$ cat src/rtl/serial_frame_rx_if.sv
// Framer bundle: qualified serial bit stream in, byte stream with valid/ready out,
// plus lock and error pulses.
interface serial_frame_rx_if;
    logic       ENB;
    logic       S_OUT;
    logic       READY;
    logic [7:0] DATA;
    logic       VALID;
    logic       LOCK;
    logic       PERR;
    logic       OVERRUN;

    modport master (
        input  ENB, S_OUT, READY,
        output DATA, VALID, LOCK, PERR, OVERRUN
    );

    modport slave (
        output ENB, S_OUT, READY,
        input  DATA, VALID, LOCK, PERR, OVERRUN
    );
endinterface

$ cat src/rtl/serial_frame_rx.sv
// Receive framer: hunts SYNC on the ENB-qualified bit stream, assembles an MSB-first
// byte, checks even parity and queues good bytes in a 2-entry FIFO drained by valid/ready.
module serial_frame_rx #(
    parameter logic [3:0] SYNC = 4'b1010
) (
    input  logic              CLK,
    input  logic              RESET_N,
    serial_frame_rx_if.master bus
);

    typedef enum logic [1:0] {
        ST_HUNT,
        ST_DATA,
        ST_PAR
    } state_t;

    state_t     state;
    logic [3:0] window;
    logic [2:0] bit_cnt;
    logic [7:0] shift;

    logic [7:0] entry0;
    logic [7:0] entry1;
    logic [1:0] count;
    logic       valid_q;
    logic       lock_q;
    logic       perr_q;
    logic       ovr_q;

    logic [3:0] window_next;
    logic       par_edge;
    logic       par_ok;
    logic       push;
    logic       pop;
    logic       drop;
    logic [7:0] entry0_next;
    logic [7:0] entry1_next;
    logic [1:0] count_next;

    assign window_next = {window[2:0], bus.S_OUT};

    // entry0 is always the head; it is left untouched when the last byte leaves,
    // so DATA keeps showing the most recent byte while empty.
    always_comb begin
        par_edge    = bus.ENB && (state == ST_PAR);
        par_ok      = ((^shift) == bus.S_OUT);
        push        = par_edge && par_ok;
        pop         = (count != 2'd0) && bus.READY;
        drop        = 1'b0;
        entry0_next = entry0;
        entry1_next = entry1;
        count_next  = count;

        if (push && pop) begin
            if (count == 2'd2) begin
                entry0_next = entry1;
                entry1_next = shift;
            end else begin
                entry0_next = shift;
            end
        end else if (push) begin
            case (count)
                2'd0: begin
                    entry0_next = shift;
                    count_next  = 2'd1;
                end
                2'd1: begin
                    entry1_next = shift;
                    count_next  = 2'd2;
                end
                default: drop = 1'b1;
            endcase
        end else if (pop) begin
            if (count == 2'd2) begin
                entry0_next = entry1;
            end
            count_next = count - 2'd1;
        end
    end

    always_ff @(posedge CLK or negedge RESET_N) begin
        if (!RESET_N) begin
            state   <= ST_HUNT;
            window  <= '0;
            bit_cnt <= '0;
            shift   <= '0;
            entry0  <= '0;
            entry1  <= '0;
            count   <= '0;
            valid_q <= 1'b0;
            lock_q  <= 1'b0;
            perr_q  <= 1'b0;
            ovr_q   <= 1'b0;
        end else begin
            entry0  <= entry0_next;
            entry1  <= entry1_next;
            count   <= count_next;
            valid_q <= (count_next != 2'd0);
            perr_q  <= par_edge && !par_ok;
            ovr_q   <= drop;

            if (bus.ENB) begin
                unique case (state)
                    ST_HUNT: begin
                        window <= window_next;
                        if (window_next == SYNC) begin
                            state   <= ST_DATA;
                            bit_cnt <= '0;
                            lock_q  <= 1'b1;
                        end
                    end
                    ST_DATA: begin
                        shift   <= {shift[6:0], bus.S_OUT};
                        bit_cnt <= bit_cnt + 3'd1;
                        if (bit_cnt == 3'd7) begin
                            state <= ST_PAR;
                        end
                    end
                    ST_PAR: begin
                        // Fresh window so the next frame needs four new sync bits.
                        window <= '0;
                        state  <= ST_HUNT;
                        lock_q <= 1'b0;
                    end
                    default: begin
                        window <= '0;
                        state  <= ST_HUNT;
                        lock_q <= 1'b0;
                    end
                endcase
            end
        end
    end

    assign bus.DATA    = entry0;
    assign bus.VALID   = valid_q;
    assign bus.LOCK    = lock_q;
    assign bus.PERR    = perr_q;
    assign bus.OVERRUN = ovr_q;

endmodule

$ cat src/flat_wrapper.sv
// flat-port wrapper written by rule: the top's interface ports become plain ports
module serial_frame_rx_flat 
#(
    parameter logic [3:0] SYNC = 4'b1010
)
  (CLK, RESET_N, bus_ENB, bus_S_OUT, bus_READY, bus_DATA, bus_VALID, bus_LOCK, bus_PERR, bus_OVERRUN);
  serial_frame_rx_if bus_i ();
  input  logic CLK;
  input  logic RESET_N;
  input wire logic [$bits(bus_i.ENB)-1:0] bus_ENB;
  input wire logic [$bits(bus_i.S_OUT)-1:0] bus_S_OUT;
  input wire logic [$bits(bus_i.READY)-1:0] bus_READY;
  output wire logic [$bits(bus_i.DATA)-1:0] bus_DATA;
  output wire logic [$bits(bus_i.VALID)-1:0] bus_VALID;
  output wire logic [$bits(bus_i.LOCK)-1:0] bus_LOCK;
  output wire logic [$bits(bus_i.PERR)-1:0] bus_PERR;
  output wire logic [$bits(bus_i.OVERRUN)-1:0] bus_OVERRUN;
  assign bus_i.ENB = bus_ENB;
  assign bus_i.S_OUT = bus_S_OUT;
  assign bus_i.READY = bus_READY;
  assign bus_DATA = bus_i.DATA;
  assign bus_VALID = bus_i.VALID;
  assign bus_LOCK = bus_i.LOCK;
  assign bus_PERR = bus_i.PERR;
  assign bus_OVERRUN = bus_i.OVERRUN;
  serial_frame_rx #(.SYNC(SYNC)) u_core (.CLK(CLK), .RESET_N(RESET_N), .bus(bus_i));
endmodule
$ cat config.mk
export PLATFORM = asap7
export DESIGN_NAME = serial_frame_rx_flat
export DESIGN_NICKNAME = d
export VERILOG_FILES = /design/src/rtl/serial_frame_rx_if.sv /design/src/rtl/serial_frame_rx.sv /design/src/flat_wrapper.sv
export SDC_FILE = /design/constraint.sdc
export NUM_CORES = 1
export LEC_CHECK = 0
export BUFFER_PORTS_ARGS = -buffer_cell BUFx4_ASAP7_75t_R
export CAP_MARGIN = 0
export CORE_ASPECT_RATIO = 1.75
export CORE_MARGIN = 1
export CORE_UTILIZATION = 64
export CORNER = WC
export CTS_CLUSTER_SIZE = 16
export DETAILED_ROUTE_END_ITERATION = 16
export PLACE_DENSITY = 0.93
export SYNTH_ARGS = -nofsm -noshare
export SYNTH_HDL_FRONTEND = slang
export SYNTH_SLANG_ARGS = --single-unit
$ cat constraint.sdc
# times in ps, capacitances in fF
create_clock -name CLK -period 900 [get_ports CLK]
set_input_delay 90 -clock CLK [delete_from_list [all_inputs] [get_ports CLK]]
set_output_delay 90 -clock CLK [all_outputs]
set_load 0.5 [all_outputs]
# [After elaboration in Yosys (flattened, before gate mapping)]
# Cells that the tools add are included.
# W data, S select, Z words.
[op_classes] n_eq_ne=11 n_mux=25 n_addsub=2 reduce_logical=24 n_bitwise=1
[op_table] op="$mux W8" count=10
[op_table] op="$reduce_and A3 Y1" count=5
[op_table] op="$pmux W3 S2" count=2
[op_table] op="$mux W2" count=5
[op_table] op="$reduce_bool A2 Y1" count=5
[op_table] op="$pmux W2 S2" count=2
[op_table] op="$reduce_xor A8 Y1" count=1
[op_table] op="$reduce_bool A3 Y1" count=2
[op_table] op="$logic_and A1 B1 Y1" count=5
[op_table] op="$eq A2 B1 Y1 const B" count=2
[op_table] op="$eq A2 B2 Y1 const B" count=2
[op_table] op="$eq A4 B4 Y1 const B" count=1
[op_table] op="$logic_not A2 Y1" count=2
[op_table] op="$mux W1" count=4
[op_table] op="$ne A2 B1 Y1 const B" count=2
[op_table] op="$reduce_and A2 Y1" count=2
[op_table] op="$add A3 B1 Y3 const B" count=1
[op_table] op="$eq A3 B3 Y1 const B" count=1
[op_table] op="$mux W3" count=1
[op_table] op="$ne A3 B3 Y1 const B" count=1
[op_table] op="$ne A2 B2 Y1 const B" count=1
[op_table] op="$pmux W1 S2" count=1
[op_table] op="$reduce_or A2 Y1" count=1
[op_table] op="$sub A2 B1 Y2 const B" count=1
[op_table] op="3 further kinds" count=3
[word_totals] regBits=38 input_bits=5

# [Logic depth before layout (Yosys ltp)]
# Gate-level depths: netlist of the first run.
[depth] depth_word=6 mapped_depth=9 mapped_depth_nobuf=7

# [Worst setup path before layout of the first run]
# Ideal clock, no wire load.
[synth_path] kind="reg2reg" start="reg u_core.shift[5]" end="reg u_core.entry0[0], in the netlist u_core.bus.DATA[0]" period_less_slack_ps=478.6 stages_incl_launch_ff=9 t_arrival_ps=444.5 path_slack_ps=421.4 required_ps=865.9 cell_sequence="DFFASRHQNx1 -> XNOR2x1 -> XNOR2x1 -> XNOR2x1 -> XNOR2x2 -> AND3x1 -> BUFx6f -> NOR2x2 -> OA21x2"
[synth_via] elab_chain_cells=6 elab_cells_between_ends=10 cone_classes="eq/ne (2); mux (2); reduce/logical (6)"
[synth_lines] item="start, declared" line="serial_frame_rx.sv:20" text="logic [7:0] shift;"
[synth_lines] item="start signal, assigned" line="serial_frame_rx.sv:113" text="shift <= {shift[6:0], bus.S_OUT};"
[synth_lines] item="$reduce_xor A8 Y1 *" line="serial_frame_rx.sv:46" text="par_ok = ((^shift) == bus.S_OUT);"
[synth_lines] item="$eq A1 B1 Y1 *" line="serial_frame_rx.sv:46"
[synth_lines] item="$logic_and A1 B1 Y1 *" line="serial_frame_rx.sv:47" text="push = par_edge && par_ok;"
[synth_lines] item="$logic_and A1 B1 Y1" line="serial_frame_rx.sv:54" text="if (push && pop) begin"
[synth_lines] item="$ne A3 B3 Y1 (no line) or $reduce_bool A3 Y1 (tied branches)"
[synth_lines] item="$reduce_and A3 Y1 (no line)"
[synth_lines] item="end signal, assigned" line="serial_frame_rx.sv:95" text="entry0 <= entry0_next;"
[synth_lines] item="end, declared" line="serial_frame_rx.sv:22" text="logic [7:0] entry0;"
# Every way passes the cells marked *; elsewhere a longest branch is shown, timed or not.
# A chain may end at the register's enable or synchronous reset.

# [Final worst setup path of the first run]
[layout_path] start="reg u_core.shift[6]" end="reg u_core.entry0[6], in the netlist u_core.bus.DATA[6]"
[layout_via] elab_chain_cells=6 elab_cells_between_ends=12 cone_classes="eq/ne (2); mux (4); reduce/logical (6)"
[layout_lines] item="$reduce_xor A8 Y1" line="serial_frame_rx.sv:46"
[layout_lines] item="$eq A1 B1 Y1" line="serial_frame_rx.sv:46"
[layout_lines] item="$logic_and A1 B1 Y1" line="serial_frame_rx.sv:47"
[layout_lines] item="$logic_and A1 B1 Y1" line="serial_frame_rx.sv:54"
[layout_lines] item="$ne A3 B3 Y1 (no line) or $reduce_bool A3 Y1 (tied branches)"
[layout_lines] item="$reduce_and A3 Y1 (no line)"
# Several ways; a longest one is shown, not always the timed one. The select of a mux whose other input is x is not followed.

==> metrics.txt, run 1 <==
outcome=completed; Antenna diodes=0; CP Capture Type=flip-flop; Synth Flop Type=DFFASRHQNx1; Synth-to-Final Area Change=16.9%; num rows=33; final setup vio count=0; CTS Buf Count=5; async set-reset flop share out of synthesis=1.00; crit share post-route=0.604; Highest Signal Layer=M5; placed inst area=34.3 µm²; synth top area cells=DFFASRHQNx1 (48%), AOI21x1 (10%), OA21x2 (5.1%); post-synth top area cell=DFFASRHQNx1; first-pass GRT wire length=roughly 800 µm; Pleak=approximately 0.34 µW; MaxCap Viol Count=0; GPL Wtd Cong=around 0.55; Power Dens Cells=between 5000 and 6000 nW/µm²; final hold viol count=0; clock sink total=38; Synth Register Bits=38; Max H-tree Level=2; GR Util All Layers=0.0775; Post-CTS Resized=0; Crit path arrival time=~590 ps; Via density=between 5 and 6; # hold bufs at CTS=0; share of the synthesized area in the top cell type=0.480; post-layout util=0.767; cell family with the largest share of critical-path delay=XOR/XNOR gates; Design Area, Final=35.1 µm²; layout net count=around 260; largest net degree at the start of global routing=39; maximum fanout along the worst path=15; Max Fclk=between 1500 and 2000 MHz; post-synthesis sequential area ratio=0.480; fin crit period=544 ps; top-count cell post-synth=DFFASRHQNx1; yosys warns=1; Die X=7.17 µm; startpoint types=flip-flop; RSZ-0062 raised after global routing=false; total number of vias=approximately 1,900; critical path cell sequence=XNOR2x1 -> XNOR2x1 -> XNOR2x1 -> XNOR2x2 -> AND3x1 -> OR3x1 -> OA21x2; setup TNS=0 ps; full die area=a little under 80 µm²; Reg clk slew, reported paths=approximately 57 ps; Initial DRC Count=33; Slew Limit Fails=0; TritonCTS clock tree=done; Total Wirelength=456 µm; slowest CP cell=DFFASRHQNx1; layout cell share with drive strength beyond 1=0.259; Hold Crit Class=input pin to asynchronous set/reset pin; crit path kind=flip-flop to flip-flop; Routed wire per std cell=approximately 1.4 µm; Skew-Pair Late Insertion Delay=80 ps; Worst Path Buf+Inv=0; Synth cell types=29; Post-CTS Setup Bufs=0; CTS Buffer Depth=2; # port buffers=16; VDD IR max=approximately 4.7 mV; TritonRoute pass-1 iters=3; worst slew pin tran=about 170 ps; Avg Cell Area, Syn=between 0.1 and 0.15 µm²; maximum single-stage delay on the critical path=roughly 130 ps; clk_skew=between 10 and 15 ps; vias in the first global route=~1,900; Critical Path RT=~950 ps; Crit path top cell by count=XNOR2x1; DPL Wire Length=roughly 370 µm; Max-slew headroom=0.479; DRT antenna net count=0; total I/O pin count=17; Mapped Cells=200; # DRC=0; clk root buf=BUFx2; Initial Utilization=0.656; WL M2=between 100 and 150 µm; M4 WL post-DR=around 25 µm; gr ovfl total=0; DIE HEIGHT=~11 µm; synthesized area=~30 µm²; Commonest cells post-synth=DFFASRHQNx1 (38), AOI21x1 (26), INVx1 (25); Detail Route M3 WL=between 200 and 300 µm; CORE AREA=about 46 µm²
-- layout make-up --
cell class,count,area (µm²)
Fill cell,234,10.6
Multi-Input combinational cell,127,13.6
Timing Repair Buffer,16,1.63
Clock buffer,7,0.773
Inverter,25,1.09
Tie cell,38,1.66
Tap cell,66,1.92
Sequential cell,38,14.4
-- final timing paths --
path                                  startpoint                 end  slack, ps  cells past startpoint
worst max-delay path             u_core.shift[6]  u_core.bus.DATA[6]        356                      7
worst min-delay path                     RESET_N   u_core.bit_cnt[2]         23                      1
worst max register to register   u_core.shift[6]  u_core.bus.DATA[6]        356                      7
worst min register to register  u_core.entry1[2]    u_core.entry1[2]         87                      1
max in group asynchronous                RESET_N    u_core.entry1[3]        831                      1
min in group CLK                         bus_ENB    u_core.window[2]         32                      2
-- where the power goes --
part | total [µW] | switching (µW) | internal (µW)
Sequential | 70.8 | 15.2 | 55.5
Combinational | 82.7 | 43.7 | 38.8
Clock | 24.1 | 12.4 | 11.7
-- cells in the final DEF (no fill, tap or decap) --
cell type,count
NOR2x2,1
XOR2x2,1
XNOR2x2,4
AND4x1,1
NAND2x2,2
OR3x1,16
OA21x2,15
AND3x1,11
AND2x2,16
AOI21x1,26
OAI21x1,3
BUFx4,16
NOR3x1,1
DFFASRHQNx1,38
OR5x1,2
BUFx10,2
TIEHIx1,38
AND5x1,1
INVx1,25
OR4x1,1
AND4x2,1
AO21x1,7
XNOR2x1,4
NOR2x1,4
OAI22x1,5
NAND2x1,3
BUFx2,5
OR2x2,2
-- layer usage --
metal,global-route usage,vias to the layer above
M1,-,725
M2,0.131,1060
M3,0.190,59
M4,0.0230,13
M5,0.0264,0
M6,0,0
M7,0,-
-- registers in the layout, indices dropped and copies added, names as in the netlist, 2 cells and up --
register,count
u_core.window,3
u_core.bus.DATA,8
u_core.count,2
u_core.bit_cnt,3
u_core.state,2
u_core.shift,8
u_core.entry1,8
-- per-stage QoR --
stage,cells,total power (µW),setup WS [ps],hold slack (ps)
5_1_grt,317,183,342,22.7
3_3_place_gp,310,152,370,86.8
4_1_cts,317,177,358,25.4
6_report,317,178,356,22.9
2_1_floorplan,237,148,421,61.8
3_5_place_dp,310,154,367,88.4
-- cells by family (layout without fill, tap and decap cells) --
family,count (synthesis),after routing,synth area share
xor+xnor,9,9,0.0501
flops,38,38,0.480
buf+inv,34,48,0.0656
simple gates,62,62,0.194
compound gates,56,56,0.209
other cells,1,38,0.00146
Power figures use the tool's default switching activity.
==> inputs of run 2 (changes only) <==
- CORE_UTILIZATION: 64 -> 60
- PLACE_DENSITY: 0.93 -> 0.88
- clock period: 900 -> 565 ps (I/O delays scaled with it)
==> run 2 against run 1 <==
Net effect:
- wire length is 2.2% higher
- final cell count is 3.5% higher
- largest cell class unchanged
- critical path depth did not move
- global-route usage fell by 0.24 points
- highest routed layer unchanged
- first-iteration DRC count grew 76%
==> metrics.txt, run 2 (synthesis gave the netlist of run 1 again) <==
full die area=83.4 µm² (was 79.3 µm²); setup TNS=0 ps (unchanged); Int Power=168 µW (was 106 µW); num rows=34 (was 33); GR Util All Layers=0.0752 (was 0.0775); VDD IR max=6.79 mV (was 4.70 mV); Max Fclk=1910 MHz (was 1840 MHz); Final Power=283 µW (was 178 µW); final setup vio count=0 (unchanged); maximum fanout along the worst path=10 (was 15); fin crit period=524 ps (was 544 ps); Detail Route M3 WL=282 µm (was 285 µm); PnR worst setup slack=40.6 ps (was 356 ps); total I/O pin count=17 (unchanged); crit share post-route=0.928 (was 0.604); startpoint types=flip-flop (unchanged); layout cell share with drive strength beyond 1=0.285 (was 0.259); Initial DRC Count=58 (was 33); CTS Buf Count=5 (unchanged); GPL Wtd Cong=0.554 (about the same); Synth-to-Final Area Change=18.4% (was 16.9%); final hold viol count=0 (unchanged); Hold Crit Class=input pin to flip-flop (was input pin to asynchronous set/reset pin); Sw Pwr=115 µW (was 71.2 µW); clock sink total=38 (unchanged); Reg2Reg Depth=7 (unchanged); DPL Wire Length=370 µm (was 367 µm); TritonCTS clock tree=done (unchanged); Reg clk slew, reported paths=54 ps (was 57 ps); outcome=completed (unchanged); R2R Path Start=u_core.shift[7] (was u_core.shift[6]); WL M2=142 µm (was 132 µm); Logic pwr share=0.514 (was 0.466); worst slew pin tran=140 ps (was 167 ps); M4 WL post-DR=29 µm (was 25 µm); DRT antenna net count=0 (unchanged); # port buffers=16 (unchanged); Critical Path RT=614 ps (was 949 ps); R2R setup slack=41 ps (was 356 ps); Fillers=253 (was 234); vias in the first global route=1,837 (was 1,862); Power Dens Cells=7960 nW/µm² (was 5060 nW/µm²); Sw Ratio=0.406 (was 0.401); CTS Buffer Depth=2 (unchanged); pre-CTS setup slack=48.3 ps (was 367 ps); total number of vias=1,912 (was 1,857); Max H-tree Level=2 (unchanged); gr ovfl total=0 (unchanged); CORE AREA=48.6 µm² (was 45.7 µm²); Hold Crit Start=bus_READY; Antenna diodes=0 (unchanged); MaxCap Viol Count=0 (unchanged); layout net count=264 (was 256); Routed wire per std cell=1.42 µm (was 1.44 µm); Die X=7.34 µm (was 7.17 µm); # DRC=0 (unchanged); RSZ-0062 raised after global routing=false (unchanged); Max-slew headroom=0.563 (was 0.479); Reg power frac=0.381 (was 0.398); hold endpoint=u_core.bus.OVERRUN; crit path kind=flip-flop to flip-flop (unchanged); CP Capture Type=flip-flop (unchanged); Via density=5.83 (was 5.86); Slew Limit Fails=0 (unchanged); Worst R2R End=u_core.bus.DATA[0] (was u_core.bus.DATA[6]); Min-Delay Path Depth=3; Crit path arrival time=573 ps (was 593 ps); first-pass GRT wire length=801 µm (was 802 µm); clk_skew=8.71 ps (was 10.4 ps); DIE HEIGHT=11.4 µm (was 11.1 µm); Pleak=0.344 µW (was 0.339 µW); Skew-Pair Late Insertion Delay=78 ps (was 80 ps); commonest non-fill, non-tap cells in the layout=DFFASRHQNx1 (38), TIEHIx1 (38), AOI21x1 (26) (unchanged); largest net degree at the start of global routing=39 (unchanged); clk root buf=BUFx2 (unchanged); Initial Utilization=0.617 (was 0.656); Clock Power Share=0.105 (was 0.136); Total Wirelength=466 µm (was 456 µm); Post-CTS Setup Bufs=0 (unchanged); TritonRoute pass-1 iters=2 (was 3)
-- run 2: cell types whose count changed in the layout (fill, tap and decap cells not counted), sizes merged --
cell  delta
BUF      +8
INV      +1
-- run 2: cell type report --
class                      count  area, µm²  area share
clock buffer                   7      0.510      0.0144
clock inverter                 1     0.0729     0.00205
inverter                      25       1.09      0.0308
multi-input combinational    127       13.6       0.382
sequential                    38       14.4       0.406
tap                           68       1.98      0.0558
tie                           38       1.66      0.0468
timing repair buffer          24       2.22      0.0624
-- run 2: how the worst max path moves through the flow --
| stage | slack (ps) | from | endpoint | depth (start not counted) |
|---|---|---|---|---|
| floorplan | 86 | u_core.shift[5] | u_core.bus.DATA[0] | 8 |
| global placement | 61 | u_core.shift[7] | u_core.bus.DATA[5] | 7 |
| detailed placement | 48 | u_core.shift[7] | u_core.bus.DATA[1] | 7 |
| CTS | 38 | u_core.shift[7] | u_core.bus.DATA[0] | 7 |
| global route | 23 | u_core.shift[7] | u_core.bus.DATA[0] | 7 |
| finish | 41 | u_core.shift[7] | u_core.bus.DATA[0] | 7 |
-- run 2: metrics by stage --
| stage | area (µm²) | util | hold WS, ps | std cells |
|---|---|---|---|---|
| 2_1_floorplan | 31.6 | - | 28.3 | 237 |
| 3_3_place_gp | 34.8 | 0.716 | 87.1 | 318 |
| 3_5_place_dp | 34.8 | 0.716 | 88.3 | 318 |
| 4_1_cts | 35.5 | 0.731 | 13.7 | 328 |
| 5_1_grt | 35.5 | 0.731 | 12.0 | 328 |
| 6_report | 35.5 | 0.731 | 14.7 | 328 |
-- run 2: per-layer routing --
layer	share of wire	GRT usage	vias to the layer above
M1	-	-	743
M2	0.30	0.137	1072
M3	0.61	0.180	83
M4	0.062	0.0218	14
M5	0.024	0.0212	0
M6	0	0	0
M7	0	0	-
-- run 2: repair_timing --
item,in CTS,in global routing
endpoints found under the hold margin,40,0
hold buffers,2,0
gates resized for setup,0,0
-- run 2: critical path, cell delays in order (launching register included) --
cell and delay (ps):
DFFASRHQNx1 120, XNOR2x1 50, XNOR2x1 43, XNOR2x1 44
XNOR2x2 85, AND3x1 67, NOR2x2 41, OA21x2 43
-- run 2: power groups by stage --
| stage | clock network [µW] | registers (µW) | logic [µW] |
|---|---|---|---|
| 4_1_cts | 29.9 | 108 | 146 |
| 2_1_floorplan | 0 | 108 | 127 |
| 3_5_place_dp | 0 | 110 | 145 |
| 5_1_grt | 31.5 | 109 | 152 |
| 3_3_place_gp | 0 | 109 | 143 |
| 6_report | 29.7 | 108 | 145 |
